--- src/rtl/shift_divider.sv ---
// Sequential signed radix-2 restoring divider: one quotient bit per clock,
// start/done handshake, quotient truncated toward zero, remainder takes the dividend's sign.
module shift_divider #(
    parameter int unsigned WIDTH = 32
) (
    input  logic             clk,
    input  logic             rst_n,
    input  logic             start,
    input  logic [WIDTH-1:0] A,
    input  logic [WIDTH-1:0] B,
    output logic             busy,
    output logic             done,
    output logic [WIDTH-1:0] Q,
    output logic [WIDTH-1:0] R,
    output logic             div_by_zero
);

    localparam int unsigned CW = $clog2(WIDTH + 1);

    typedef enum logic [1:0] {
        S_IDLE,
        S_CALC,
        S_FIX
    } state_t;

    state_t           r_state;
    logic [WIDTH-1:0] r_quo;
    logic [WIDTH-1:0] r_rem;
    logic [WIDTH-1:0] r_dvsr;
    logic [CW-1:0]    r_cnt;
    logic             r_sign_q;
    logic             r_sign_r;
    logic             r_bz;

    logic [WIDTH-1:0] w_abs_a;
    logic [WIDTH-1:0] w_abs_b;
    logic             w_b_zero;
    logic [WIDTH:0]   w_shift;
    logic [WIDTH:0]   w_trial;
    logic [WIDTH-1:0] w_quo_sh;
    logic [WIDTH-1:0] w_rem_nx;
    logic [WIDTH-1:0] w_q_fix;
    logic [WIDTH-1:0] w_r_fix;

    // Magnitudes are unsigned, so -2^(W-1) maps cleanly onto 2^(W-1).
    assign w_abs_a  = A[WIDTH-1] ? -A : A;
    assign w_abs_b  = B[WIDTH-1] ? -B : B;
    assign w_b_zero = (B == '0);

    // One restoring step; the extra bit of w_trial is the borrow/sign.
    assign w_shift  = {r_rem, r_quo[WIDTH-1]};
    assign w_trial  = w_shift - {1'b0, r_dvsr};
    assign w_quo_sh = {r_quo[WIDTH-2:0], ~w_trial[WIDTH]};
    assign w_rem_nx = w_trial[WIDTH] ? w_shift[WIDTH-1:0] : w_trial[WIDTH-1:0];

    assign w_q_fix  = r_sign_q ? -r_quo : r_quo;
    assign w_r_fix  = r_sign_r ? -r_rem : r_rem;

    // Control FSM and datapath registers.
    always_ff @(posedge clk or negedge rst_n) begin
        if (!rst_n) begin
            r_state     <= S_IDLE;
            busy        <= 1'b0;
            done        <= 1'b0;
            Q           <= '0;
            R           <= '0;
            div_by_zero <= 1'b0;
            r_quo       <= '0;
            r_rem       <= '0;
            r_dvsr      <= '0;
            r_cnt       <= '0;
            r_sign_q    <= 1'b0;
            r_sign_r    <= 1'b0;
            r_bz        <= 1'b0;
        end else begin
            done <= 1'b0;
            case (r_state)
                S_IDLE: begin
                    if (start) begin
                        busy        <= 1'b1;
                        div_by_zero <= 1'b0;
                        r_dvsr      <= w_abs_b;
                        r_cnt       <= CW'(WIDTH);
                        r_sign_r    <= A[WIDTH-1];
                        if (w_b_zero) begin
                            // FIX then yields Q = -1 and R = A through the normal sign path.
                            r_quo    <= '1;
                            r_rem    <= w_abs_a;
                            r_sign_q <= 1'b0;
                            r_bz     <= 1'b1;
                            r_state  <= S_FIX;
                        end else begin
                            r_quo    <= w_abs_a;
                            r_rem    <= '0;
                            r_sign_q <= A[WIDTH-1] ^ B[WIDTH-1];
                            r_bz     <= 1'b0;
                            r_state  <= S_CALC;
                        end
                    end
                end
                S_CALC: begin
                    r_quo <= w_quo_sh;
                    r_rem <= w_rem_nx;
                    r_cnt <= r_cnt - CW'(1);
                    if (r_cnt == CW'(1)) begin
                        r_state <= S_FIX;
                    end
                end
                S_FIX: begin
                    Q           <= w_q_fix;
                    R           <= w_r_fix;
                    div_by_zero <= r_bz;
                    done        <= 1'b1;
                    busy        <= 1'b0;
                    r_state     <= S_IDLE;
                end
                default: begin
                    r_state <= S_IDLE;
                end
            endcase
        end
    end

endmodule

--- config.mk ---
export PLATFORM = asap7
export DESIGN_NAME = shift_divider
export DESIGN_NICKNAME = d
export VERILOG_FILES = /design/src/rtl/shift_divider.sv
export SDC_FILE = /design/constraint.sdc
export NUM_CORES = 1
export LEC_CHECK = 0
export CORE_MARGIN = 2
export CORE_UTILIZATION = 24
export CORNER = WC
export CTS_BUF_LIST = BUFx4_ASAP7_75t_R BUFx8_ASAP7_75t_R BUFx16f_ASAP7_75t_R
export CTS_CLUSTER_SIZE = 20
export DETAILED_ROUTE_END_ITERATION = 8
export DONT_BUFFER_PORTS = 1
export MAX_ROUTING_LAYER = M5
export SYNTH_ARGS = -nofsm -noshare
export SYNTH_HDL_FRONTEND = slang
export SYNTH_SLANG_ARGS = --single-unit
--- constraint.sdc ---
# times in ps, capacitances in fF
create_clock -name clk -period 2060 [get_ports clk]
set_input_delay 515 -clock clk [delete_from_list [all_inputs] [get_ports clk]]
set_output_delay 515 -clock clk [all_outputs]
set_load 2 [all_outputs]
==> run_results.csv, run 1 <==
group,metric,value,unit
worst_setup_path,cpMostUsedCell,"OR4x1_ASAP7_75t_R",
worst_setup_path,worst-path-buf-inv,0,
drt,via_count,15000,
floorplanning,ioPinCount,134,
pwr,cell_area_power_density,687.8,nW/µm²
floorplanning,dieArea,1110,µm²
worst_setup_path,type_of_element_capturing_the_critical_path,"register",
cts,postCtsHoldBufs,0,
timing,final-max-slew-violation-count,0,
grt,grt_max_degree,175,
place,place_hpwl,4243,µm
pwr,internal_power,107.0,µW
timing,finalSetupViolations,0,
timing,fmax,928.1,MHz
layout,n_antenna_cell,0,
layout,final_common_cell,"AO21x1_ASAP7_75t_R",
place,finalWeightedCongestion,0.6332,
place,io_buffers,0,
logic_synthesis,synthesis.instances,1551,
timing,slew-limit-headroom,19.97,%
drt,routedWlPerCell,2.809,µm
timing,finalCriticalPeriod,1077,ps
timing,min_period_over_period,52.30,%
floorplanning,start_util,24.44,%
grt,grt.m3_usage,9.881,%
run,max-cap-violations,0,
grt,globalRoute.busiestLayer,"M2",
grt,global_route_wire_length_before_repair,7929,µm
floorplanning,die_height,33.32,µm
logic_synthesis,synth_seq_area_share,31.98,%
cts,cts-resized-gates,0,
logic_synthesis,synth-async-reset-ratio,100.0,%
timing,final_hold_viol_count,0,
floorplanning,placementRows,107,
grt,gr-usage-m2,14.29,%
worst_setup_path,critical-path-slowest-cell,"OR4x1_ASAP7_75t_R",
grt,total_routing_usage_gr,7.523,%
grt,vias_in_the_first_global_route,12970,
logic_synthesis,register_bit_total_from_synthesis,174,
drt,ant_nets,0,
worst_setup_path,critical_path.cell_chain,"OR4x1 -> OR4x1 -> OR4x1 -> OR4x1 -> OR2x2 -> AND3x1 -> OA211x2 -> AOI21x1 -> OA211x2",
drt,detail_route.vias_per_cell,7.746,
grt,m4_use_gr,2.336,%
logic_synthesis,synth_compound_area_share,26.77,%
drt,finalWirelength,5441,µm
logic_synthesis,syn_avg_cell_area,0.1330,µm²
pwr,sw_frac_of_total,28.72,%
cts,cts_tree,"built",
cts,clkLatencyLatePin,124,ps
floorplanning,die_width,33.32,µm
worst_setup_path,worst_ep_required_time,2140,ps
worst_setup_path,crit_family,"simple AND/OR/NAND/NOR gates",
timing,timing.clock.skew,12.79,ps
cts,cts.htree.levels,4,
logic_synthesis,synth_xor_xnor_area_share,13.70,%
drt,drt_first_iter_violations,365,
pwr,total_switching_power,44.29,µW
cts,numCtsBuffers,17,
cts,clock_tree.root_cell,"BUFx8_ASAP7_75t_R",
status,outcome,"complete, no violations",
logic_synthesis,dominant_combinational_cell_family_by_area_after_synthesis,"compound AO/OA/AOI/OAI gates",
worst_setup_path,crit_type,"input pin to register",
layout,area_growth,8.687,%
drt,firstDrtPassIters,4,
floorplanning,core_area,844.0,µm²
pwr,power.sequential.fraction,34.8,%
layout,nNetsFinal,1724,
logic_synthesis,synth.cell_area,206.3,µm²
timing,unrepaired_setup_endpoints_after_global_routing,"false",
drt,post-route-drc-count,0,
logic_synthesis,synth.lib_cells_used.distinct,41,
cts,cts.sinks,174,
layout,share_of_layout_cells_above_drive_strength_1,33.37,%
place,pre_cts_slack,873.9,ps
worst_setup_path,critical-path-max-stage-delay,148,ps
worst_setup_path,critPathLaunchType,"input pin",
layout,layout_common_cells,"AO21x1_ASAP7_75t_R (191), DFFASRHQNx1_ASAP7_75t_R (174), TIEHIx1_ASAP7_75t_R (174)",
pwr,clockPowerShare,57.2,%
pwr,peakVddDrop,714.2,µV
logic_synthesis,synth_warn,1,
worst_setup_path,crit_fanout,18,
logic_synthesis,post_synth_and_or_nand_nor_area_fraction,20.58,%
cts,cts_setup_buffers,0,
timing,totalNegativeSetupSlack,0,ps
pwr,p_leak,2.893,µW
grt,globalRoute.totalOverflow,0,
cts,clk_pin_slew,22,ps
pwr,combPwrFrac,8.0,%
timing,timing.final.ws_setup,982.5,ps
worst_setup_path,worstPathArrival,1158,ps
logic_synthesis,synthFlopType,"DFFASRHQNx1_ASAP7_75t_R",
min_path,hold_class,"register to register",
logic_synthesis,post_synthesis_adder_cell_area_fraction,0.7351,%
timing,worst_pin_slew,256.1,ps
cts,cts-root-to-sink-buffers,2,
synthesized netlist by cell type, types with 8 or more instances:
cell type                count  share of area, %
AND2x2_ASAP7_75t_R         131               5.6
AND3x1_ASAP7_75t_R          59               2.5
AND4x1_ASAP7_75t_R          24               1.2
AO21x1_ASAP7_75t_R         191               8.1
AO22x1_ASAP7_75t_R          11              0.70
AO32x1_ASAP7_75t_R          10              0.57
AOI21x1_ASAP7_75t_R         40               2.3
AOI22x1_ASAP7_75t_R          9              0.64
BUFx2_ASAP7_75t_R           94               3.3
DFFASRHQNx1_ASAP7_75t_R    174                32
INVx1_ASAP7_75t_R          127               2.7
MAJx2_ASAP7_75t_R           10              0.64
NAND2x1_ASAP7_75t_R         65               2.8
NAND3x1_ASAP7_75t_R          8              0.62
NOR2x1_ASAP7_75t_R          30               1.3
OA211x2_ASAP7_75t_R         34               1.9
OA21x2_ASAP7_75t_R         109               5.4
OA31x2_ASAP7_75t_R           9              0.95
OAI21x1_ASAP7_75t_R         63               3.6
OR2x2_ASAP7_75t_R           31               1.3
OR3x1_ASAP7_75t_R           53               2.2
OR4x1_ASAP7_75t_R           32               1.6
OR5x1_ASAP7_75t_R            9              0.51
XNOR2x2_ASAP7_75t_R        132                10
XOR2x2_ASAP7_75t_R          42               3.3
per-stage QoR:
stage	cells	power, µW	hold WS (ps)	instance area, µm²	util [%]
final	1937	154.2	82.31	224.2	26.56
after global routing	1937	158.8	84.62	224.2	26.56
after CTS	1936	154.2	81.06	223.8	26.51
after detailed placement	1904	66.06	88.17	215.3	25.50
after global placement	1904	66.04	86.66	215.3	25.50
after floorplan	1724	65.92	80.40	213.8	-
worst reg2reg max path: cells and delay by family, from the launching register on:
kind	cells	stage delay (ps)
compound gates	4	207
simple gates	4	335
buf+inv	1	42
flops	1	94
fa+ha+maj	2	105
worst paths after layout:
| check | start | to | slack [ps] | cells after the start |
|---|---|---|---|---|
| setup / recovery | B[3] | r_rem[20]$_DFFE_PN0P_ | 983 | 9 |
| max in group asynchronous | rst_n | r_dvsr[2]$_DFFE_PN0P_ | 1552 | 1 |
| min in group asynchronous | rst_n | Q[2]$_DFFE_PN0P_ | 362 | 0 |
| hold / removal | r_bz$_DFFE_PN0P_ | div_by_zero$_DFFE_PN0P_ | 82 | 1 |
| hold reg to reg | r_bz$_DFFE_PN0P_ | div_by_zero$_DFFE_PN0P_ | 82 | 1 |
| setup reg to reg | r_quo[31]$_DFFE_PN0P_ | r_rem[26]$_DFFE_PN0P_ | 1243 | 11 |
kinds of logic (layout without fill, tap and decap cells):
kind of cell | count (synthesis) | after routing
buf+inv | 226 | 171
simple gates | 456 | 456
fa+ha+maj | 11 | 11
compound gates | 507 | 507
flops | 174 | 174
xor+xnor | 176 | 176
other cells | 1 | 174
power groups by stage:
stage          registers, µW  clock network (µW)  logic [µW]
6_report                53.6                88.2        12.4
5_1_grt                 53.6                92.2        13.0
4_1_cts                 53.6                89.3        11.3
3_5_place_dp            54.8                   0        11.2
3_3_place_gp            54.8                   0        11.2
2_1_floorplan           54.8                   0        11.1
layer usage:
| metal | wire, µm | part of all wire, % |
|---|---|---|
| M2 | 2326 | 43 |
| M3 | 2293 | 42 |
| M4 | 555 | 10 |
| M5 | 265 | 4.9 |
| M6 | 0 | 0 |
| M7 | 0 | 0 |
registers in the layout, summed over array words and instances (netlist names):
| register | count |
|---|---|
| r_bz | 1 |
| r_sign_r | 1 |
| done | 1 |
| r_rem | 32 |
| Q | 32 |
| R | 32 |
| r_state | 2 |
| busy | 1 |
| r_quo | 32 |
| r_sign_q | 1 |
| r_dvsr | 32 |
| r_cnt | 6 |
| div_by_zero | 1 |
cell type report:
class                   instances  area (µm²)
clock buffers                  18       5.482
clock inverters                14       3.018
fillers                      3734       619.8
inverters                     127       5.584
multi-input cells            1150       127.4
flip-flops and latches        174       65.96
well taps                     268       7.815
tie cells                     174       7.611
repair buffers                 12       1.298
(Power assumes the default switching activity.)
==> inputs of run 2 (changes only) <==
==> constraint.sdc (replaced) <==
# times in ps, capacitances in fF
create_clock -name clk -period 1063 [get_ports clk]
set_input_delay 265.75 -clock clk [delete_from_list [all_inputs] [get_ports clk]]
set_output_delay 265.75 -clock clk [all_outputs]
set_load 2 [all_outputs]
==> run 2 against run 1 <==
  * Total power increased by 89%
  * Highest routed layer unchanged
  * Critical path type is now register to register
  * Clock power rose by 87%
  * Register-to-register slack worse by 1000 ps
  * First-iteration DRC count down 21%
  * Setup slack worse by 750 ps
  * Sequential power rose by 94%
  * Combinational power grew 79%
  * Worst hold slack gained 7.1 ps
==> run_results.csv, run 2 (synthesis results as in run 1) <==
group,metric,value,unit
layout,nNetsFinal,1726,
timing,finalCriticalPeriod,827.5,ps
layout,fillCellCount,3726,
pwr,p_leak,2.899,µW
pwr,sw_frac_of_total,27.91,%
worst_setup_path,critPathLaunchType,"register",
cts,cts-root-to-sink-buffers,2,
cts,clk_pin_slew,23,ps
place,place_hpwl,4199,µm
drt,routedWlPerCell,2.788,µm
timing,finalSetupViolations,0,
cts,clkLatencyLatePin,123,ps
floorplanning,dieArea,1110,µm²
pwr,internal_power,206.7,µW
place,finalWeightedCongestion,0.6499,
pwr,peakVddDrop,1224,µV
floorplanning,placementRows,107,
place,io_buffers,0,
timing,totalNegativeSetupSlack,0,ps
cts,cts.sinks,174,
worst_setup_path,worstPathArrival,914,ps
worst_setup_path,type_of_element_capturing_the_critical_path,"register",
run,max-cap-violations,0,
drt,detail_route.vias_per_cell,7.613,
layout,share_of_layout_cells_above_drive_strength_1,33.41,%
pwr,post-layout-total-power,290.7,µW
grt,global_route_wire_length_before_repair,7812,µm
place,place_inst,1906,
floorplanning,die_width,33.32,µm
pwr,power.sequential.fraction,35.6,%
min_path,hold_class,"register to register",
grt,globalRoute.totalOverflow,0,
floorplanning,die_height,33.32,µm
cts,numCtsBuffers,17,
floorplanning,core_area,844.0,µm²
cts,cts.htree.levels,4,
drt,post-route-drc-count,0,
pwr,total_switching_power,81.14,µW
worst_setup_path,crit_fanout,13,
grt,vias_in_the_first_global_route,12800,
timing,timing.final.ws_setup,235.5,ps
pwr,combPwrFrac,7.6,%
layout,non_filler_cells_final,1938,
floorplanning,start_util,24.44,%
cts,cts_setup_buffers,0,
worst_setup_path,crit_type,"register to register",
drt,finalWirelength,5404,µm
status,outcome,"complete, no violations",
timing,slew-limit-headroom,19.94,%
timing,worst_pin_slew,256.2,ps
grt,total_routing_usage_gr,7.420,%
worst_setup_path,worst_ep_required_time,1149,ps
timing,min_period_over_period,77.85,%
drt,drt_first_iter_violations,288,
timing,timing.clock.skew,13.52,ps
grt,grt_max_degree,175,
layout,final_common_cell,"AO21x1_ASAP7_75t_R",
timing,fmax,1208,MHz
place,pre_cts_slack,173.6,ps
layout,area_growth,8.128,%
timing,unrepaired_setup_endpoints_after_global_routing,"false",
timing,final_hold_viol_count,0,
pwr,clockPowerShare,56.7,%
drt,via_count,14750,
pwr,cell_area_power_density,1303,nW/µm²
drt,ant_nets,0,
floorplanning,ioPinCount,134,
layout,layout_common_cells,"AO21x1_ASAP7_75t_R (191), DFFASRHQNx1_ASAP7_75t_R (174), TIEHIx1_ASAP7_75t_R (174)",
layout,n_antenna_cell,0,
timing,final-max-slew-violation-count,0,
cts,cts-resized-gates,0,
cts,clock_tree.root_cell,"BUFx8_ASAP7_75t_R",
cts,postCtsHoldBufs,0,
cts,cts_tree,"built",
drt,firstDrtPassIters,4,
run 2: metrics by stage:
step	util (%)	instance area, µm²	hold WS, ps
after global routing	26.43	223.0	88.81
final	26.43	223.0	89.36
after CTS	26.38	222.6	87.52
after global placement	25.54	215.5	86.88
after floorplan	-	213.8	80.40
after detailed placement	25.54	215.5	87.31
run 2: path summary, 6_finish.rpt:
check,start,endpoint,slack (ps),depth (start not counted)
setup reg to reg,r_rem[5]$_DFFE_PN0P_,r_rem[26]$_DFFE_PN0P_,235,9
hold / removal,r_bz$_DFFE_PN0P_,div_by_zero$_DFFE_PN0P_,89,1
hold reg to reg,r_bz$_DFFE_PN0P_,div_by_zero$_DFFE_PN0P_,89,1
min in group asynchronous,rst_n,Q[4]$_DFFE_PN0P_,113,0
max in group asynchronous,rst_n,r_dvsr[22]$_DFFE_PN0P_,773,1
setup / recovery,r_rem[5]$_DFFE_PN0P_,r_rem[26]$_DFFE_PN0P_,235,9
run 2: area by class of cell:
type,instances,area [µm²],area share (%)
Clock buffer,19,5.584,2.504
Clock inverter,12,1.487,0.6668
Inverter,127,5.584,2.504
Multi-Input combinational cell,1150,127.4,57.13
Sequential cell,174,65.96,29.57
Tap cell,268,7.815,3.504
Tie cell,174,7.611,3.412
Timing Repair Buffer,14,1.575,0.7060
run 2: metal layers:
layer	global-route usage, %	vias to the layer above	wire length [µm]
M7	-	-	0
M6	-	0	0
M5	2.096	0	262
M4	2.879	125	644
M3	9.544	926	2229
M2	13.75	8301	2267
M1	-	5402	-
run 2: worst max-delay path: stages, from the launching register on:
cell and delay (ps):
DFFASRHQNx1_ASAP7_75t_R 149, XNOR2x2_ASAP7_75t_R 84, AND2x2_ASAP7_75t_R 33, AO32x1_ASAP7_75t_R 61, OA21x2_ASAP7_75t_R 57, OA31x2_ASAP7_75t_R 45, OR4x1_ASAP7_75t_R 118, NAND2x1_ASAP7_75t_R 120
AND3x1_ASAP7_75t_R 66, OA31x2_ASAP7_75t_R 44
run 2: power groups by stage:
stage	Sequential [µW]	Combinational, µW	Clock (µW)
3_3_place_gp	106	19.6	0
4_1_cts	104	19.6	168
6_report	104	22.2	165
3_5_place_dp	106	19.5	0
5_1_grt	104	23.4	173
2_1_floorplan	106	19.2	0
==> inputs of run 3 (changes only) <==
==> constraint.sdc (replaced) <==
# times in ps, capacitances in fF
create_clock -name clk -period 834 [get_ports clk]
set_input_delay 208.5 -clock clk [delete_from_list [all_inputs] [get_ports clk]]
set_output_delay 208.5 -clock clk [all_outputs]
set_load 2 [all_outputs]
==> run 3 against run 2 <==
  * The run now ends with slew limit unresolved
  * Flip-flop and latch count did not move
  * Clock power increased by 28%
  * Cell count rose by 1.5%
  * Die area is the same
  * Maximum frequency grew 10%
  * Via count grew 1.6%
  * Critical path type unchanged
  * Largest cell class unchanged
==> run_results.csv, run 3 (synthesis results as in run 1) <==
group,metric,value,unit
worst_setup_path,critical-path-max-stage-delay,96,ps
timing,finalSetupViolations,0,
status,failed_checks,"slew limit",
cts,cts-root-to-sink-buffers,2,
cts,postCtsHoldBufs,0,
cts,cts.htree.levels,4,
timing,totalNegativeSetupSlack,0,ps
place,place_inst,1935,
layout,nNetsFinal,1754,
floorplanning,start_util,24.44,%
pwr,p_leak,2.937,µW
floorplanning,dieArea,1110,µm²
layout,area_growth,9.245,%
drt,finalWirelength,5501,µm
drt,routedWlPerCell,2.797,µm
worst_setup_path,worst-path-buf-inv,1,
timing,fmax,1333,MHz
place,io_buffers,0,
worst_setup_path,worstPathArrival,835,ps
worst_setup_path,setup.reg_to_reg.worst_slack,84,ps
layout,non_filler_cells_final,1967,
grt,globalRoute.totalOverflow,0,
worst_setup_path,crit_family,"simple AND/OR/NAND/NOR gates",
layout,layout_common_cells,"AO21x1_ASAP7_75t_R (191), DFFASRHQNx1_ASAP7_75t_R (174), TIEHIx1_ASAP7_75t_R (174)",
cts,cts_setup_buffers,0,
drt,highest_layer,"M5",
drt,dr_wl_m3,2272,µm
pwr,peakVddDrop,1473,µV
worst_setup_path,critPathLaunchType,"register",
grt,vias_in_the_first_global_route,13000,
timing,hold-worst-slack,59.64,ps
worst_setup_path,critical_path.cell_chain,"INVx1 -> NOR2x1 -> FAx1 -> MAJx2 -> OA211x2 -> OA21x2 -> OA31x2 -> OR4x1 -> NAND2x1 -> AND3x1 -> OA31x2",
cts,cts-resized-gates,0,
grt,total_routing_usage_gr,7.584,%
timing,timing.clock.skew,11.41,ps
drt,m4_wirelength,535,µm
worst_setup_path,crit_type,"register to register",
timing,slew-limit-headroom,-1.808,%
worst_setup_path,worst_ep_required_time,919,ps
worst_setup_path,critical-path-slowest-cell,"NAND2x1_ASAP7_75t_R",
cts,cts.sinks,174,
min_path,hold_class,"input pin to asynchronous set/reset pin",
pwr,cell_area_power_density,1638,nW/µm²
worst_setup_path,cpMostUsedCell,"OA31x2_ASAP7_75t_R",
drt,firstDrtPassIters,4,
floorplanning,ioPinCount,134,
cts,cts_tree,"built",
drt,detail_route.vias_per_cell,7.623,
timing,final-max-slew-violation-count,10,
floorplanning,placementRows,107,
place,place_hpwl,4321,µm
drt,ant_nets,0,
floorplanning,die_height,33.32,µm
drt,via_count,15000,
drt,detail_route.wirelength.m2,2392,µm
timing,final_hold_viol_count,0,
status,outcome,"finished with violations",
worst_setup_path,worstReg2RegStart,"r_quo[31]$_DFFE_PN0P_",
worst_setup_path,type_of_element_capturing_the_critical_path,"register",
floorplanning,core_area,844.0,µm²
cts,clkLatencyLatePin,124,ps
cts,numCtsBuffers,17,
timing,finalCriticalPeriod,750.2,ps
cts,clock_tree.root_cell,"BUFx8_ASAP7_75t_R",
timing,min_period_over_period,89.96,%
timing,unrepaired_setup_endpoints_after_global_routing,"false",
place,finalWeightedCongestion,0.6453,
layout,final_common_cell,"AO21x1_ASAP7_75t_R",
worst_setup_path,crit_fanout,11,
layout,share_of_layout_cells_above_drive_strength_1,34.55,%
grt,global_route_wire_length_before_repair,7954,µm
run,max-cap-violations,0,
floorplanning,die_width,33.32,µm
layout,n_antenna_cell,0,
cts,clk_pin_slew,21,ps
drt,drt_first_iter_violations,388,
drt,post-route-drc-count,0,
grt,grt_max_degree,175,
worst_setup_path,timing.rr.end,"r_rem[26]$_DFFE_PN0P_",
timing,worst_pin_slew,325.8,ps
worst_setup_path,reg2regPathDepth,11,
run 3: worst max path at each step:
stage	from	to	slack (ps)	depth (start not counted)
2_1_floorplan	B[3]	r_rem[20]$_DFFE_PN0P_	45	11
3_3_place_gp	B[6]	r_rem[20]$_DFFE_PN0P_	44	9
3_5_place_dp	B[6]	r_rem[20]$_DFFE_PN0P_	41	9
4_1_cts	r_dvsr[1]$_DFFE_PN0P_	r_rem[26]$_DFFE_PN0P_	88	10
5_1_grt	r_dvsr[1]$_DFFE_PN0P_	r_rem[26]$_DFFE_PN0P_	70	10
6_report	r_quo[31]$_DFFE_PN0P_	r_rem[26]$_DFFE_PN0P_	84	11
run 3: metrics by stage:
step | area, µm² | total power, µW | utilization (%) | worst slack, ps
6_report | 225.3 | 369.2 | 26.70 | 83.76
3_3_place_gp | 217.6 | 159.6 | 25.78 | 43.55
4_1_cts | 225.3 | 372.2 | 26.70 | 87.54
2_1_floorplan | 213.8 | 158.6 | - | 45.04
5_1_grt | 225.3 | 381.4 | 26.70 | 69.84
3_5_place_dp | 217.6 | 159.7 | 25.78 | 41.15
run 3: power breakdown:
group / internal (µW) / switching [µW]
Sequential: 132 / 0
Clock: 121 / 90.5
Combinational: 11.4 / 11.3
Total: 264 / 102
run 3: cell type report:
cell class | count | area, µm²
well taps | 268 | 7.815
flip-flops and latches | 174 | 65.96
fillers | 3741 | 618.6
multi-input cells | 1150 | 127.4
clock inverters | 13 | 2.114
repair buffers | 42 | 3.178
clock buffers | 19 | 5.657
inverters | 127 | 5.584
tie cells | 174 | 7.611
run 3: worst reg2reg max path, delay by kind of cell (launching register included):
kind / cells / stage delay, ps
simple gates: 4 / 284
compound gates: 4 / 209
fa+ha+maj: 2 / 97
flops: 1 / 86
buf+inv: 1 / 39
run 3: routing by layer:
| layer | vias to the layer above | GRT usage, % |
|---|---|---|
| M1 | 5461 | - |
| M2 | 8482 | 14.73 |
| M4 | 122 | 1.978 |
| M6 | 0 | - |
| M7 | - | - |
| M5 | 0 | 2.504 |
| M3 | 930 | 9.660 |
